--- src/rtl/opb_bank_pkg.sv ---
// Shared constants and helpers for the OPB register bank.
// Byte lanes and control-register bits are in user-bit order (bit 0 = LSB).
package opb_bank_pkg;

  localparam int COMMIT_BIT = 0;
  localparam int DIRTY_BIT  = 0;
  localparam int SHADOW_BIT = 1;

  // Replace the byte lanes whose enable is set; the other lanes keep the old value.
  function automatic logic [31:0] be_merge(input logic [31:0] old_val,
                                           input logic [31:0] new_val,
                                           input logic [3:0]  be);
    logic [31:0] w_res;
    w_res = old_val;
    for (int b = 0; b < 4; b++) begin
      if (be[b]) w_res[8*b +: 8] = new_val[8*b +: 8];
    end
    return w_res;
  endfunction

  // Enough index bits to address every user register plus the control word.
  function automatic int idx_width(input int num_regs);
    return (num_regs < 1) ? 1 : $clog2(num_regs + 1);
  endfunction

endpackage

--- src/rtl/opb_bank_reg.sv ---
// One bank register: an optional shadow copy, the active value seen by the fabric,
// a one-cycle update strobe, and an optional self-clear of the active value.
module opb_bank_reg
  import opb_bank_pkg::*;
#(
  parameter bit P_PULSE  = 1'b0,
  parameter bit P_SHADOW = 1'b0
) (
  input  logic        i_clk,
  input  logic        i_rst_n,
  input  logic        i_wr,
  input  logic [3:0]  i_be,
  input  logic [31:0] i_wdata,
  input  logic        i_commit,
  output logic [31:0] o_active,
  output logic [31:0] o_shadow,
  output logic        o_update
);

  logic [31:0] r_active;
  logic [31:0] r_shadow;
  logic        r_update;
  logic        w_load_direct;
  logic        w_load_commit;

  assign w_load_direct = !P_SHADOW && i_wr;
  assign w_load_commit = P_SHADOW && i_commit;

  always_ff @(posedge i_clk) begin
    if (!i_rst_n) begin
      r_active <= '0;
      r_shadow <= '0;
      r_update <= 1'b0;
    end else begin
      r_update <= w_load_direct || w_load_commit;
      if (P_SHADOW && i_wr) r_shadow <= be_merge(r_shadow, i_wdata, i_be);
      // A load takes priority over the pulse clear, so a write in the clearing cycle sticks.
      if (w_load_direct)      r_active <= be_merge(r_active, i_wdata, i_be);
      else if (w_load_commit) r_active <= r_shadow;
      else if (P_PULSE)       r_active <= '0;
    end
  end

  assign o_active = r_active;
  assign o_shadow = r_shadow;
  assign o_update = r_update;

endmodule

--- src/rtl/opb_register_bank_ppc2simulink.sv ---
// OPB slave exposing C_NUM_REGS software-writable 32-bit control registers to fabric,
// with byte-enable writes, readback, update strobes, pulse registers and shadow/commit.
module opb_register_bank_ppc2simulink
  import opb_bank_pkg::*;
#(
  parameter logic [31:0] C_BASEADDR   = 32'h01000F00,
  parameter logic [31:0] C_HIGHADDR   = 32'h01000FFF,
  parameter int          C_OPB_AWIDTH = 32,
  parameter int          C_OPB_DWIDTH = 32,
  parameter int          C_NUM_REGS   = 8,
  parameter logic [63:0] C_PULSE_MASK = 64'h0,
  parameter int          C_SHADOW_EN  = 0,
  parameter              C_FAMILY     = "virtex5"
) (
  input  logic                      OPB_Clk,
  input  logic                      OPB_Rst_n,
  input  logic [0:C_OPB_AWIDTH-1]   OPB_ABus,
  input  logic [0:3]                OPB_BE,
  input  logic [0:C_OPB_DWIDTH-1]   OPB_DBus,
  input  logic                      OPB_RNW,
  input  logic                      OPB_select,
  input  logic                      OPB_seqAddr,
  output logic [0:C_OPB_DWIDTH-1]   Sl_DBus,
  output logic                      Sl_xferAck,
  output logic                      Sl_errAck,
  output logic                      Sl_retry,
  output logic                      Sl_toutSup,
  output logic [C_NUM_REGS*32-1:0]  user_data_out,
  output logic [C_NUM_REGS-1:0]     user_update
);

  localparam int IDX_W    = idx_width(C_NUM_REGS);
  localparam bit L_SHADOW = (C_SHADOW_EN != 0);

  logic [31:0]      w_addr;
  logic [31:0]      w_wdata;
  logic [3:0]       w_be;
  logic [31:0]      w_offset;
  logic [31:0]      w_word;
  logic [IDX_W-1:0] w_idx;
  logic             w_hit;
  logic             w_wr;
  logic             w_is_reg;
  logic             w_is_ctrl;
  logic             w_commit;
  logic [31:0]      w_rdata;
  logic [31:0]      w_active [C_NUM_REGS];
  logic [31:0]      w_shadow [C_NUM_REGS];
  logic             r_ack;
  logic             r_dirty;
  logic [31:0]      r_dbus;
  logic             w_unused;
  logic [$bits(C_FAMILY)-1:0] w_family_unused;

  // Ascending OPB vectors land MSB-first, so OPB bit 0 becomes user bit 31 with no swizzle.
  assign w_addr  = OPB_ABus;
  assign w_wdata = OPB_DBus;
  assign w_be    = OPB_BE;

  assign w_offset  = w_addr - C_BASEADDR;
  assign w_word    = {2'b00, w_offset[31:2]};
  assign w_idx     = w_word[IDX_W-1:0];
  assign w_is_reg  = w_word < 32'(C_NUM_REGS);
  assign w_is_ctrl = w_word == 32'(C_NUM_REGS);

  assign w_hit    = OPB_select && (w_addr >= C_BASEADDR) && (w_addr <= C_HIGHADDR) && !r_ack;
  assign w_wr     = w_hit && !OPB_RNW;
  assign w_commit = w_wr && w_is_ctrl && w_wdata[COMMIT_BIT] && w_be[COMMIT_BIT/8];

  for (genvar g = 0; g < C_NUM_REGS; g++) begin : g_reg
    opb_bank_reg #(
      .P_PULSE  (C_PULSE_MASK[g]),
      .P_SHADOW (L_SHADOW)
    ) u_reg (
      .i_clk    (OPB_Clk),
      .i_rst_n  (OPB_Rst_n),
      .i_wr     (w_wr && w_is_reg && (w_idx == IDX_W'(g))),
      .i_be     (w_be),
      .i_wdata  (w_wdata),
      .i_commit (w_commit),
      .o_active (w_active[g]),
      .o_shadow (w_shadow[g]),
      .o_update (user_update[g])
    );
    assign user_data_out[32*g +: 32] = w_active[g];
  end

  always_comb begin
    w_rdata = '0;
    if (w_is_ctrl) begin
      w_rdata[DIRTY_BIT]  = r_dirty;
      w_rdata[SHADOW_BIT] = L_SHADOW;
    end
    for (int i = 0; i < C_NUM_REGS; i++) begin
      if (w_is_reg && (w_idx == IDX_W'(i)))
        w_rdata = L_SHADOW ? w_shadow[i] : w_active[i];
    end
  end

  always_ff @(posedge OPB_Clk) begin
    if (!OPB_Rst_n) begin
      r_ack   <= 1'b0;
      r_dirty <= 1'b0;
      r_dbus  <= '0;
    end else begin
      r_ack  <= w_hit;
      // Drive zero outside the ack cycle so the slave can sit on a wired-OR bus.
      r_dbus <= (w_hit && OPB_RNW) ? w_rdata : '0;
      if (w_commit)
        r_dirty <= 1'b0;
      else if (L_SHADOW && w_wr && w_is_reg)
        r_dirty <= 1'b1;
    end
  end

  assign Sl_DBus    = r_dbus;
  assign Sl_xferAck = r_ack;
  assign Sl_errAck  = 1'b0;
  assign Sl_retry   = 1'b0;
  assign Sl_toutSup = 1'b0;

  assign w_family_unused = C_FAMILY;
  assign w_unused        = ^{OPB_seqAddr, w_offset[1:0]};

endmodule

--- config.mk ---
export PLATFORM = ihp-sg13g2
export DESIGN_NAME = opb_register_bank_ppc2simulink
export DESIGN_NICKNAME = d
export VERILOG_FILES = /design/src/rtl/opb_bank_pkg.sv /design/src/rtl/opb_bank_reg.sv /design/src/rtl/opb_register_bank_ppc2simulink.sv
export SDC_FILE = /design/constraint.sdc
export NUM_CORES = 1
export LEC_CHECK = 0
export ABC_CLOCK_PERIOD_IN_PS = 1400
export BUFFER_PORTS_ARGS = -buffer_cell sg13g2_buf_2
export CAP_MARGIN = 25
export CORE_UTILIZATION = 30
export DETAILED_ROUTE_END_ITERATION = 8
export SYNTH_ARGS = -nofsm -noshare
export SYNTH_HDL_FRONTEND = slang
export SYNTH_HIERARCHICAL = 1
export SYNTH_SLANG_ARGS = --single-unit
--- constraint.sdc ---
create_clock -name OPB_Clk -period 1.4 [get_ports OPB_Clk]
set_input_delay 0.07 -clock OPB_Clk [delete_from_list [all_inputs] [get_ports OPB_Clk]]
set_output_delay 0.07 -clock OPB_Clk [all_outputs]
set_load 0.005 [all_outputs]
==> results of run 1 <==
## power by group through the flow
stage | registers (uW) | logic (uW) | clock network (uW)
finish | 11500 | 929 | 7950
global route | 11500 | 998 | 8290
CTS | 11500 | 890 | 7970
detailed placement | 11600 | 853 | 0
global placement | 11600 | 840 | 0
floorplan | 11600 | 681 | 0
## layout make-up
cell class	count	area [um^2]	share of cell area, %
Multi-Input combinational cell	1087	11300	29.2
Clock buffer	50	2270	5.84
Tie cell	300	2180	5.61
Timing Repair Buffer	742	8480	21.8
Inverter	5	27.2	0.0701
Clock inverter	1	5.44	0.0140
Sequential cell	297	14500	37.5
## state kept, by name (all words and copies together), names as in the netlist
signal            cells
Sl_xferAck            1
Sl_DBus              32
g.u_reg/o_active    256
g.u_reg/o_update      8
## metrics by stage
stage	util [%]	cell area (um^2)	TNS, ps	hold WS [ps]
after CTS	38.3	38000	-6660	1.35
after detailed placement	34.7	34400	-48800	261
after global placement	34.7	34400	-50200	258
after global routing	39.1	38800	-46340	9.58
final	39.1	38800	-8070	45.5
after floorplan	-	32200	0	157
## worst paths after layout
check	startpoint	to	slack [ps]	depth (start not counted)
hold reg to reg	g_reg[5].u_reg/o_active[18]	g_reg[5].u_reg/o_active[18]	310	2
setup reg to reg	Sl_xferAck	g_reg[2].u_reg/o_active[20]	-110	10
setup / recovery	Sl_xferAck	g_reg[2].u_reg/o_active[20]	-110	10
hold / removal	OPB_DBus[10]	g_reg[6].u_reg/o_active[21]	50	3
## critical path: cells and delay by family (launching register included)
family / cells / cell delay [ps]
and+or+nand+nor: 6 / 770
AOI/OAI and AO/OA: 1 / 80
buffers and inverters: 3 / 340
DFF: 1 / 170
## layer usage
metal   GRT usage [%]  vias to the layer above
Metal5         0.0668                        -
Metal1              -                     7526
Metal2           20.6                     7374
Metal3           17.8                      576
Metal4          0.222                       14
## timing repair
| item | 4_1_cts | 5_1_grt |
|---|---|---|
| pin swaps | 146 | 66 |
| gates cloned | 0 | 0 |
| gates resized for setup | 116 | 67 |
| endpoints found under the setup margin | 259 | 289 |
| hold buffers | 17 | 0 |
| hold endpoints to repair | 42 | 0 |
| setup buffers | 19 | 13 |
==> metrics, run 1 <==
Startpoint Class=flip-flop; Switching Share=between 15 and 20%; clk slew on worst S/H paths=roughly 30 ps; routed length on Metal4=around 3.6 mm; Die W=approximately 350 um; Req. time, crit path=1540 ps; global-route wire length before repair=approximately 130 mm; f_max=around 660 MHz; Pint=~17,000 uW; placer congestion estimate=0.588; Crit-path slowest cell=nor3_2; Slew @ Worst Pin=286 ps; CP max FO=8; CTS Root Cell=buf_16; Post-DP HPWL=approximately 77 mm; mean post-synth cell area=19.0 um^2; clock buffer depth=3; total of fill cells in the finished design=approximately 6.1k; ant diodes=0; status=finished, violations left; share of cells above drive strength 1=between 20 and 30%; Sink Count=about 300; num rows=83; Metal3 Wirelength=about 50 mm; vias per cell=approximately 6.2; number of hold violations in the final report=0; GRT overflow=0; largest net degree at the start of global routing=9; 1st-pass router iterations=5; CTS buffer count=47; Total Routing Usage GR=between 9 and 10%; Period minus WS final=1510 ps; Seq pwr share=56.4%; Final Slew Violations=0; top routing layer in use=Metal5; Vias=15.5k; I/O pins=373; max cap viols=0; Syn Inst Count=1,587; YS warnings=11; endpoints failing setup=190; DR DRC count=0; vias in the first global route=15.3k; CP arrival=roughly 1700 ps; slew margin rel.=between 80% and 90%; Overall Power=20,400 uW; post-route ant nets=0; Setup WS pre-CTS=-297 ps; Final Cycle Share=108%; Die Y=about 350 um; commonest non-fill, non-tap cell in the layout=buf_2; placed cells=roughly 2.4k; initial detailed-routing violation count=approximately 1.2k; most frequent cells in the layout=buf_2 (407), dfrbpq_1 (297), tiehi (297); Clk network pwr share=around two fifths; initial antenna violation count=0; Pleak=approximately 4.0 uW; violated checks=setup timing; CP Cell Sequence=nor2b_1 > nand4_1 > nor3_2 > nand2_2 > buf_8 > nor3_2 > buf_8 > buf_16 > nand4_1 > o21ai_1; nature of the critical path endpoint=flip-flop; Routed WL=between 90 and 100 mm; Cell Count, Final, Fillers Out=roughly 2.5k; RSZ-0062 raised after global routing=yes; Worst VDD drop=approximately 16,000 uV; Clock Skews=~7 ps; area grow syn2layout=28.9%; sw power=approximately 3400 uW; CORE AREA=between 90,000 and 100,000 um^2; final setup margin=-107 ps; Routed wire per std cell=38.2 um; worst-skew pair later-pin latency=approximately 280 ps; Crit Path Category=flip-flop to flip-flop; port buffer count=around 370; fin nets=~2.6k; CTS tree=built; Initial Util=30.4%; H-tree Lvls=3; Post-Syn Area=between 30,000 and 40,000 um^2; part of the power in combinational logic=under 10%; Slowest Stage Delay on Critical Path=between 150 and 200 ps; tapcell count=0; worst hold path class=input port to flip-flop; Power per Cell Area=around 520 nW/um^2; die area=124,000 um^2; Metal2 WL=42.2 mm; max-fanout violation count=0
Note: power is estimated with default switching activity, not from simulation.
==> run 2: changes to the inputs <==
--- a/config.mk
+++ b/config.mk
@@ -5,11 +5,12 @@
 export SDC_FILE = /design/constraint.sdc
 export NUM_CORES = 1
 export LEC_CHECK = 0
-export ABC_CLOCK_PERIOD_IN_PS = 1400
 export BUFFER_PORTS_ARGS = -buffer_cell sg13g2_buf_2
 export CAP_MARGIN = 25
-export CORE_UTILIZATION = 30
+export CORE_UTILIZATION = 52
+export CTS_BUF_LIST = sg13g2_buf_2
 export DETAILED_ROUTE_END_ITERATION = 8
+export PLACE_DENSITY = 0.8
 export SYNTH_ARGS = -nofsm -noshare
 export SYNTH_HDL_FRONTEND = slang
 export SYNTH_HIERARCHICAL = 1
==> run 2 against run 1 <==
- the run ends with fanout limit, setup timing unresolved
- via count is 7.5% higher
- first-iteration DRC count grew 35%
- flip-flop and latch count stayed put
- largest cell class unchanged
- clock skew up 38 ps
- cell area decreased by 1.3%
- critical path type unchanged
==> metrics, run 2 (synthesis results as in run 1) <==
Slowest Stage Delay on Critical Path=180 ps (about the same); fin nets=2,631 (+3.1%); max cap viols=0 (unchanged); largest net degree at the start of global routing=17 (+8); Metal3 Wirelength=36.7 mm (-25%); WP buf/inv=5 (+2); vias in the first global route=15.1k (-1.6%); H-tree Lvls=4 (+1); area grow syn2layout=27.2%; Final Slew Violations=0 (unchanged); CORE AREA=57,200 um^2 (-42%); violated checks=fanout limit, setup timing; most frequent cells in the layout=buf_2 (498), dfrbpq_1 (297), tiehi (297); Routed wire per std cell=34.0 um (-11%); Post-DP HPWL=68.5 mm (-11%); clk slew on worst S/H paths=60 ps (+30 ps); commonest non-fill, non-tap cell in the layout=buf_2; Req. time, crit path=1770 ps (+230 ps); clock buffer depth=3 (unchanged); max FFs per register=256 (unchanged); CP Cell Sequence=nor2b_1 > nand4_1 > buf_2 > nor3_2 > nand2_2 > buf_8 > nor4_2 > buf_2 > buf_8 > and2_2 > buf_8 > o21ai_1; CP max FO=8 (unchanged); max-fanout violation count=1 (+1); GRT overflow=0 (unchanged); Crit-path slowest cell=dfrbpq_1; CTS buffer count=88 (+87%); num rows=63 (-24%); Sink Count=297 (unchanged); CP arrival=1860 ps (+210 ps); setup TNS=-2280 ps (+5800 ps); Top cell by count, worst path=buf_8; post-route ant nets=0 (unchanged); endpoints failing setup=85 (-55%); hold_ws=69.7 ps (+24.1 ps); RSZ-0062 raised after global routing=yes; part of the power in combinational logic=6.0% (+1.4 points); sw power=2890 uW (-14%); Slew @ Worst Pin=391 ps (+104 ps); vias per cell=6.42 (+2.8%); CTS tree=built; Crit Path Category=flip-flop to flip-flop; Pleak=1.46 uW (-64%); Metal2 WL=43.1 mm (+2.1%); Seq pwr share=71.0% (+15 points); Overall Power=16,100 uW (-21%); Worst VDD drop=8680 uV (-46%); Switching Share=18.0% (+1.5 points); routed length on Metal4=8.05 mm (+130%); Routed WL=88.2 mm (-7.0%); Final Cycle Share=106% (-1.6 points); Die Y=276 um (-22%); status=finished, violations left; 1st-pass router iterations=6 (+1); die area=76,000 um^2 (-39%); ant diodes=0 (unchanged); I/O pins=373 (unchanged); utilization after layout=67.1% (+28 points); Power per Cell Area=419 nW/um^2 (-20%); DR DRC count=0 (unchanged); port buffer count=366 (unchanged); CTS Root Cell=buf_2; Vias=16.7k (+7.5%); Clock Skews=45.3 ps (+38.3 ps); Clk network pwr share=23.0% (-16 points); Period minus WS final=1480 ps (-23.0 ps); Top delay family on crit path=simple AND/OR/NAND/NOR gates; Startpoint Class=flip-flop; worst-skew pair later-pin latency=520 ps (+240 ps); worst hold path class=input port to flip-flop; Pint=13,200 uW (-23%); slew margin rel.=84.4% (-4.2 points); final setup margin=-83.8 ps (+23.0 ps); number of hold violations in the final report=0 (unchanged); Die W=276 um (-22%); nature of the critical path endpoint=flip-flop; initial antenna violation count=1 (+1); global-route wire length before repair=123 mm (-6.7%); initial detailed-routing violation count=1,587 (+35%); placer congestion estimate=0.588 (about the same); share of cells above drive strength 1=26.1% (+0.54 points); Total Routing Usage GR=14.2% (+4.6 points); Initial Util=52.7% (+22 points); f_max=674 MHz (+1.6%); tapcell count=0 (unchanged)
-- run 2: area by class of cell --
type	instances	area, um^2
Clock buffer	97	880
Multi-Input combinational cell	1087	11300
Fill cell	2697	18800
Timing Repair Buffer	779	9200
Sequential cell	297	14500
Inverter	5	27.2
Clock inverter	30	174
Tie cell	300	2180
-- run 2: worst paths after layout --
check	cells past startpoint	slack, ps	from	endpoint
worst max-delay path	12	-80	Sl_xferAck	g_reg[5].u_reg/o_active[27]
worst min-delay path	7	70	OPB_ABus[26]	Sl_DBus[16]
worst max register to register	12	-80	Sl_xferAck	g_reg[5].u_reg/o_active[27]
worst min register to register	2	320	g_reg[0].u_reg/o_active[20]	g_reg[0].u_reg/o_active[20]
-- run 2: per-layer routing --
layer / global-route usage [%] / vias up / part of all wire (%)
Metal1: - / 7695 / -
Metal2: 36.1 / 7818 / 49
Metal3: 21.2 / 1096 / 42
Metal4: 1.29 / 44 / 9.1
Metal5: 0 / - / 0.32
-- run 2: what timing repair did --
item | CTS | global route
setup buffers | 11 | 26
endpoints found under the hold margin | 268 | 2
pin swaps | 8 | 157
hold buffers | 45 | 2
endpoints found under the setup margin | 260 | 278
gates resized for setup | 59 | 129
-- run 2: worst reg2reg max path: stages, from the launching register on --
cell      delay (ps)
dfrbpq_1         180
nor2b_1           60
nand4_1           90
buf_2            110
nor3_2           100
nand2_2           80
buf_8            100
nor4_2           150
buf_2            130
buf_8             90
and2_2           120
buf_8             90
o21ai_1           70
-- run 2: power by group through the flow --
stage               logic, uW  clock network (uW)  registers, uW
floorplan                 681                   0          11600
global placement          807                   0          11600
detailed placement        824                   0          11600
CTS                       906                3580          11400
global route             1020                4020          11400
finish                    962                3700          11400
-- run 2: stage by stage --
| stage | instances | area (um^2) | setup WS [ps] |
|---|---|---|---|
| 2_1_floorplan | 1877 | 32200 | 5.07 |
| 3_3_place_gp | 2384 | 34500 | -211 |
| 3_5_place_dp | 2386 | 34500 | -267 |
| 4_1_cts | 2569 | 36800 | -20.9 |
| 5_1_grt | 2595 | 38300 | -218 |
| 6_report | 2595 | 38300 | -83.8 |
==> run 3: changes to the inputs <==
--- a/config.mk
+++ b/config.mk
@@ -7,10 +7,11 @@
 export LEC_CHECK = 0
 export BUFFER_PORTS_ARGS = -buffer_cell sg13g2_buf_2
 export CAP_MARGIN = 25
-export CORE_UTILIZATION = 52
+export CORE_UTILIZATION = 58
 export CTS_BUF_LIST = sg13g2_buf_2
 export DETAILED_ROUTE_END_ITERATION = 8
-export PLACE_DENSITY = 0.8
+export GPL_TIMING_DRIVEN = 1
+export PLACE_DENSITY = 0.9
 export SYNTH_ARGS = -nofsm -noshare
 export SYNTH_HDL_FRONTEND = slang
 export SYNTH_HIERARCHICAL = 1
==> constraint.sdc (replaced) <==
create_clock -name OPB_Clk -period 1.5 [get_ports OPB_Clk]
set_input_delay 0.075 -clock OPB_Clk [delete_from_list [all_inputs] [get_ports OPB_Clk]]
set_output_delay 0.075 -clock OPB_Clk [all_outputs]
set_load 0.005 [all_outputs]
==> run 3 against run 2 <==
- the flow still finishes with violations (fanout limit, setup timing)
- combinational power down 7.0%
- clock skew down 3.9 ps
- largest power group unchanged
- die area is 9.1% lower
==> metrics, run 3 (synthesis results as in run 1) <==
status=finished, violations left; violated checks=fanout limit, setup timing; tapcell count=0 (unchanged); fin nets=2,638 (+0.27%); vias in the first global route=16.0k (+6.1%); total of fill cells in the finished design=2,024 (-25%); vias per cell=6.72 (+4.8%); utilization after layout=74.7% (+7.6 points); Die Y=263 um (-4.6%); final instance area=37,900 um^2 (-1.1%); post-route ant nets=0 (unchanged); endpoints failing setup=223 (+160%); R2R Setup Slk=-170 ps (-90 ps); Routed WL=92.5 mm (+4.9%); clk slew on worst S/H paths=60 ps (about the same); Switching Share=18.6% (+0.65 points); CORE AREA=50,700 um^2 (-11%); Critical R2R Capture=g_reg[4].u_reg/o_active[27]; Clk network pwr share=23.8% (+0.8 points); share of cells above drive strength 1=26.3% (+0.16 points); Routed wire per std cell=35.4 um (+4.2%); DR DRC count=0 (unchanged); CTS tree=built; GRT overflow=0 (unchanged); worst hold path class=input port to flip-flop; initial detailed-routing violation count=2,299 (+45%); RR Startpoint=Sl_xferAck; CTS buffer count=88 (unchanged); Worst VDD drop=15,900 uV (+83%); slew margin rel.=84.4% (about the same); placer congestion estimate=0.570 (-3.0%); largest net degree at the start of global routing=17 (unchanged); Pint=12,300 uW (-6.6%); CP max FO=8 (unchanged); commonest non-fill, non-tap cell in the layout=buf_2; Sink Count=297 (unchanged); ant diodes=0 (unchanged); area grow syn2layout=25.8%; FF/Latch Area=14,500 um^2 (unchanged); Crit Path Category=flip-flop to flip-flop; most frequent cells in the layout=buf_2 (520), dfrbpq_1 (297), tiehi (297); CTS Root Cell=buf_2; RSZ-0062 raised after global routing=yes; max cap viols=0 (unchanged); Initial Util=59.4% (+6.7 points); I/O pins=373 (unchanged); Req. time, crit path=1900 ps (+130 ps); initial antenna violation count=1 (unchanged); final setup margin=-170 ps (-85.9 ps); H-tree Lvls=4 (unchanged); f_max=599 MHz (-11%); Power per Cell Area=399 nW/um^2 (-4.9%); area of the multi-input gates=11,300 um^2 (about the same); number of hold violations in the final report=0 (unchanged); 1st-pass router iterations=5 (-1); Die W=263 um (-4.6%); Startpoint Class=flip-flop; Period minus WS final=1670 ps (+186 ps); global-route wire length before repair=130 mm (+5.3%); sw power=2820 uW (-2.5%); Clock Skews=41.4 ps (-3.85 ps); WHS Endpoint=g_reg[3].u_reg/o_update; clock buffer depth=3 (unchanged); Final Slew Violations=0 (unchanged); hold depth=8 (+1); num rows=59 (-6.3%); setup TNS=-16,710 ps (-14,430 ps); worst-skew pair later-pin latency=540 ps (+20 ps); CP arrival=2070 ps (+210 ps); part of the power in combinational logic=5.9% (about the same); hold_sp=OPB_ABus[26]; Final Cycle Share=111% (+5.3 points); Total Routing Usage GR=16.5% (+2.3 points); Setup WS pre-CTS=-210 ps (+56.7 ps); hold_ws=129 ps (+58.9 ps); Vias=17.6k (+5.5%); max-fanout violation count=1 (unchanged); port buffer count=366 (unchanged); max FFs per register=256 (unchanged); Seq pwr share=70.3% (-0.7 points); Post-DP HPWL=67.8 mm (-0.98%); Slew @ Worst Pin=391 ps (+0.276 ps); DP Area=34,700 um^2 (+0.45%); die area=69,100 um^2 (-9.1%); nature of the critical path endpoint=flip-flop; Pleak=1.11 uW (-24%); r2r worst-path depth=13 (+1)
## run 3: worst max-delay path by stage
stage / from / to / slack, ps
2_1_floorplan: OPB_ABus[5] / g_reg[0].u_reg/o_active[0] / 100
3_3_place_gp: OPB_ABus[5] / g_reg[0].u_reg/o_active[28] / -150
3_5_place_dp: OPB_ABus[5] / g_reg[0].u_reg/o_active[27] / -210
4_1_cts: Sl_xferAck / g_reg[6].u_reg/o_active[7] / -60
5_1_grt: Sl_xferAck / g_reg[4].u_reg/o_active[24] / -270
6_report: Sl_xferAck / g_reg[4].u_reg/o_active[27] / -170
## run 3: timing repair
action / CTS / global route
setup buffers: 11 / 21
pin swaps: 3 / 80
resized for setup: 32 / 106
hold buffers: 44 / 2
endpoints found under the hold margin: 261 / 4
endpoints found under the setup margin: 178 / 287
## run 3: area by class of cell
| cell class | count | area share [%] |
|---|---|---|
| clock inverter | 41 | 0.627 |
| tie | 300 | 5.74 |
| multi-input combinational | 1087 | 29.8 |
| sequential | 297 | 38.4 |
| inverter | 5 | 0.0718 |
| timing repair buffer | 786 | 23.0 |
| clock buffer | 97 | 2.32 |
## run 3: metal layers
layer	wire length [um]	track usage (%)	vias up	part of all wire, %
Metal5	396	0	-	0.43
Metal4	13000	2.83	63	14
Metal3	37400	24.1	1669	40
Metal2	41700	41.0	8121	45
Metal1	-	-	7713	-
## run 3: critical path, stage by stage, from the launching register on
cell and delay, ps:
dfrbpq_1 190, nor2b_1 80, nand4_1 150, nor3_2 120
nand2_2 130, buf_2 110, buf_2 80, nor4_2 130
buf_2 130, buf_8 100, buf_8 80, and2_1 100
buf_8 100, o21ai_1 70
## run 3: per-stage QoR
| step | power, uW | instances |
|---|---|---|
| 2_1_floorplan | 11500 | 1877 |
| 3_3_place_gp | 11500 | 2398 |
| 3_5_place_dp | 11600 | 2398 |
| 4_1_cts | 14900 | 2591 |
| 5_1_grt | 15400 | 2613 |
| 6_report | 15100 | 2613 |
## run 3: power by group through the flow
stage | sequential, uW | clock (uW) | combinational, uW
global route | 10600 | 3870 | 948
detailed placement | 10800 | 0 | 751
finish | 10600 | 3590 | 895
floorplan | 10800 | 0 | 636
global placement | 10800 | 0 | 732
CTS | 10600 | 3420 | 825
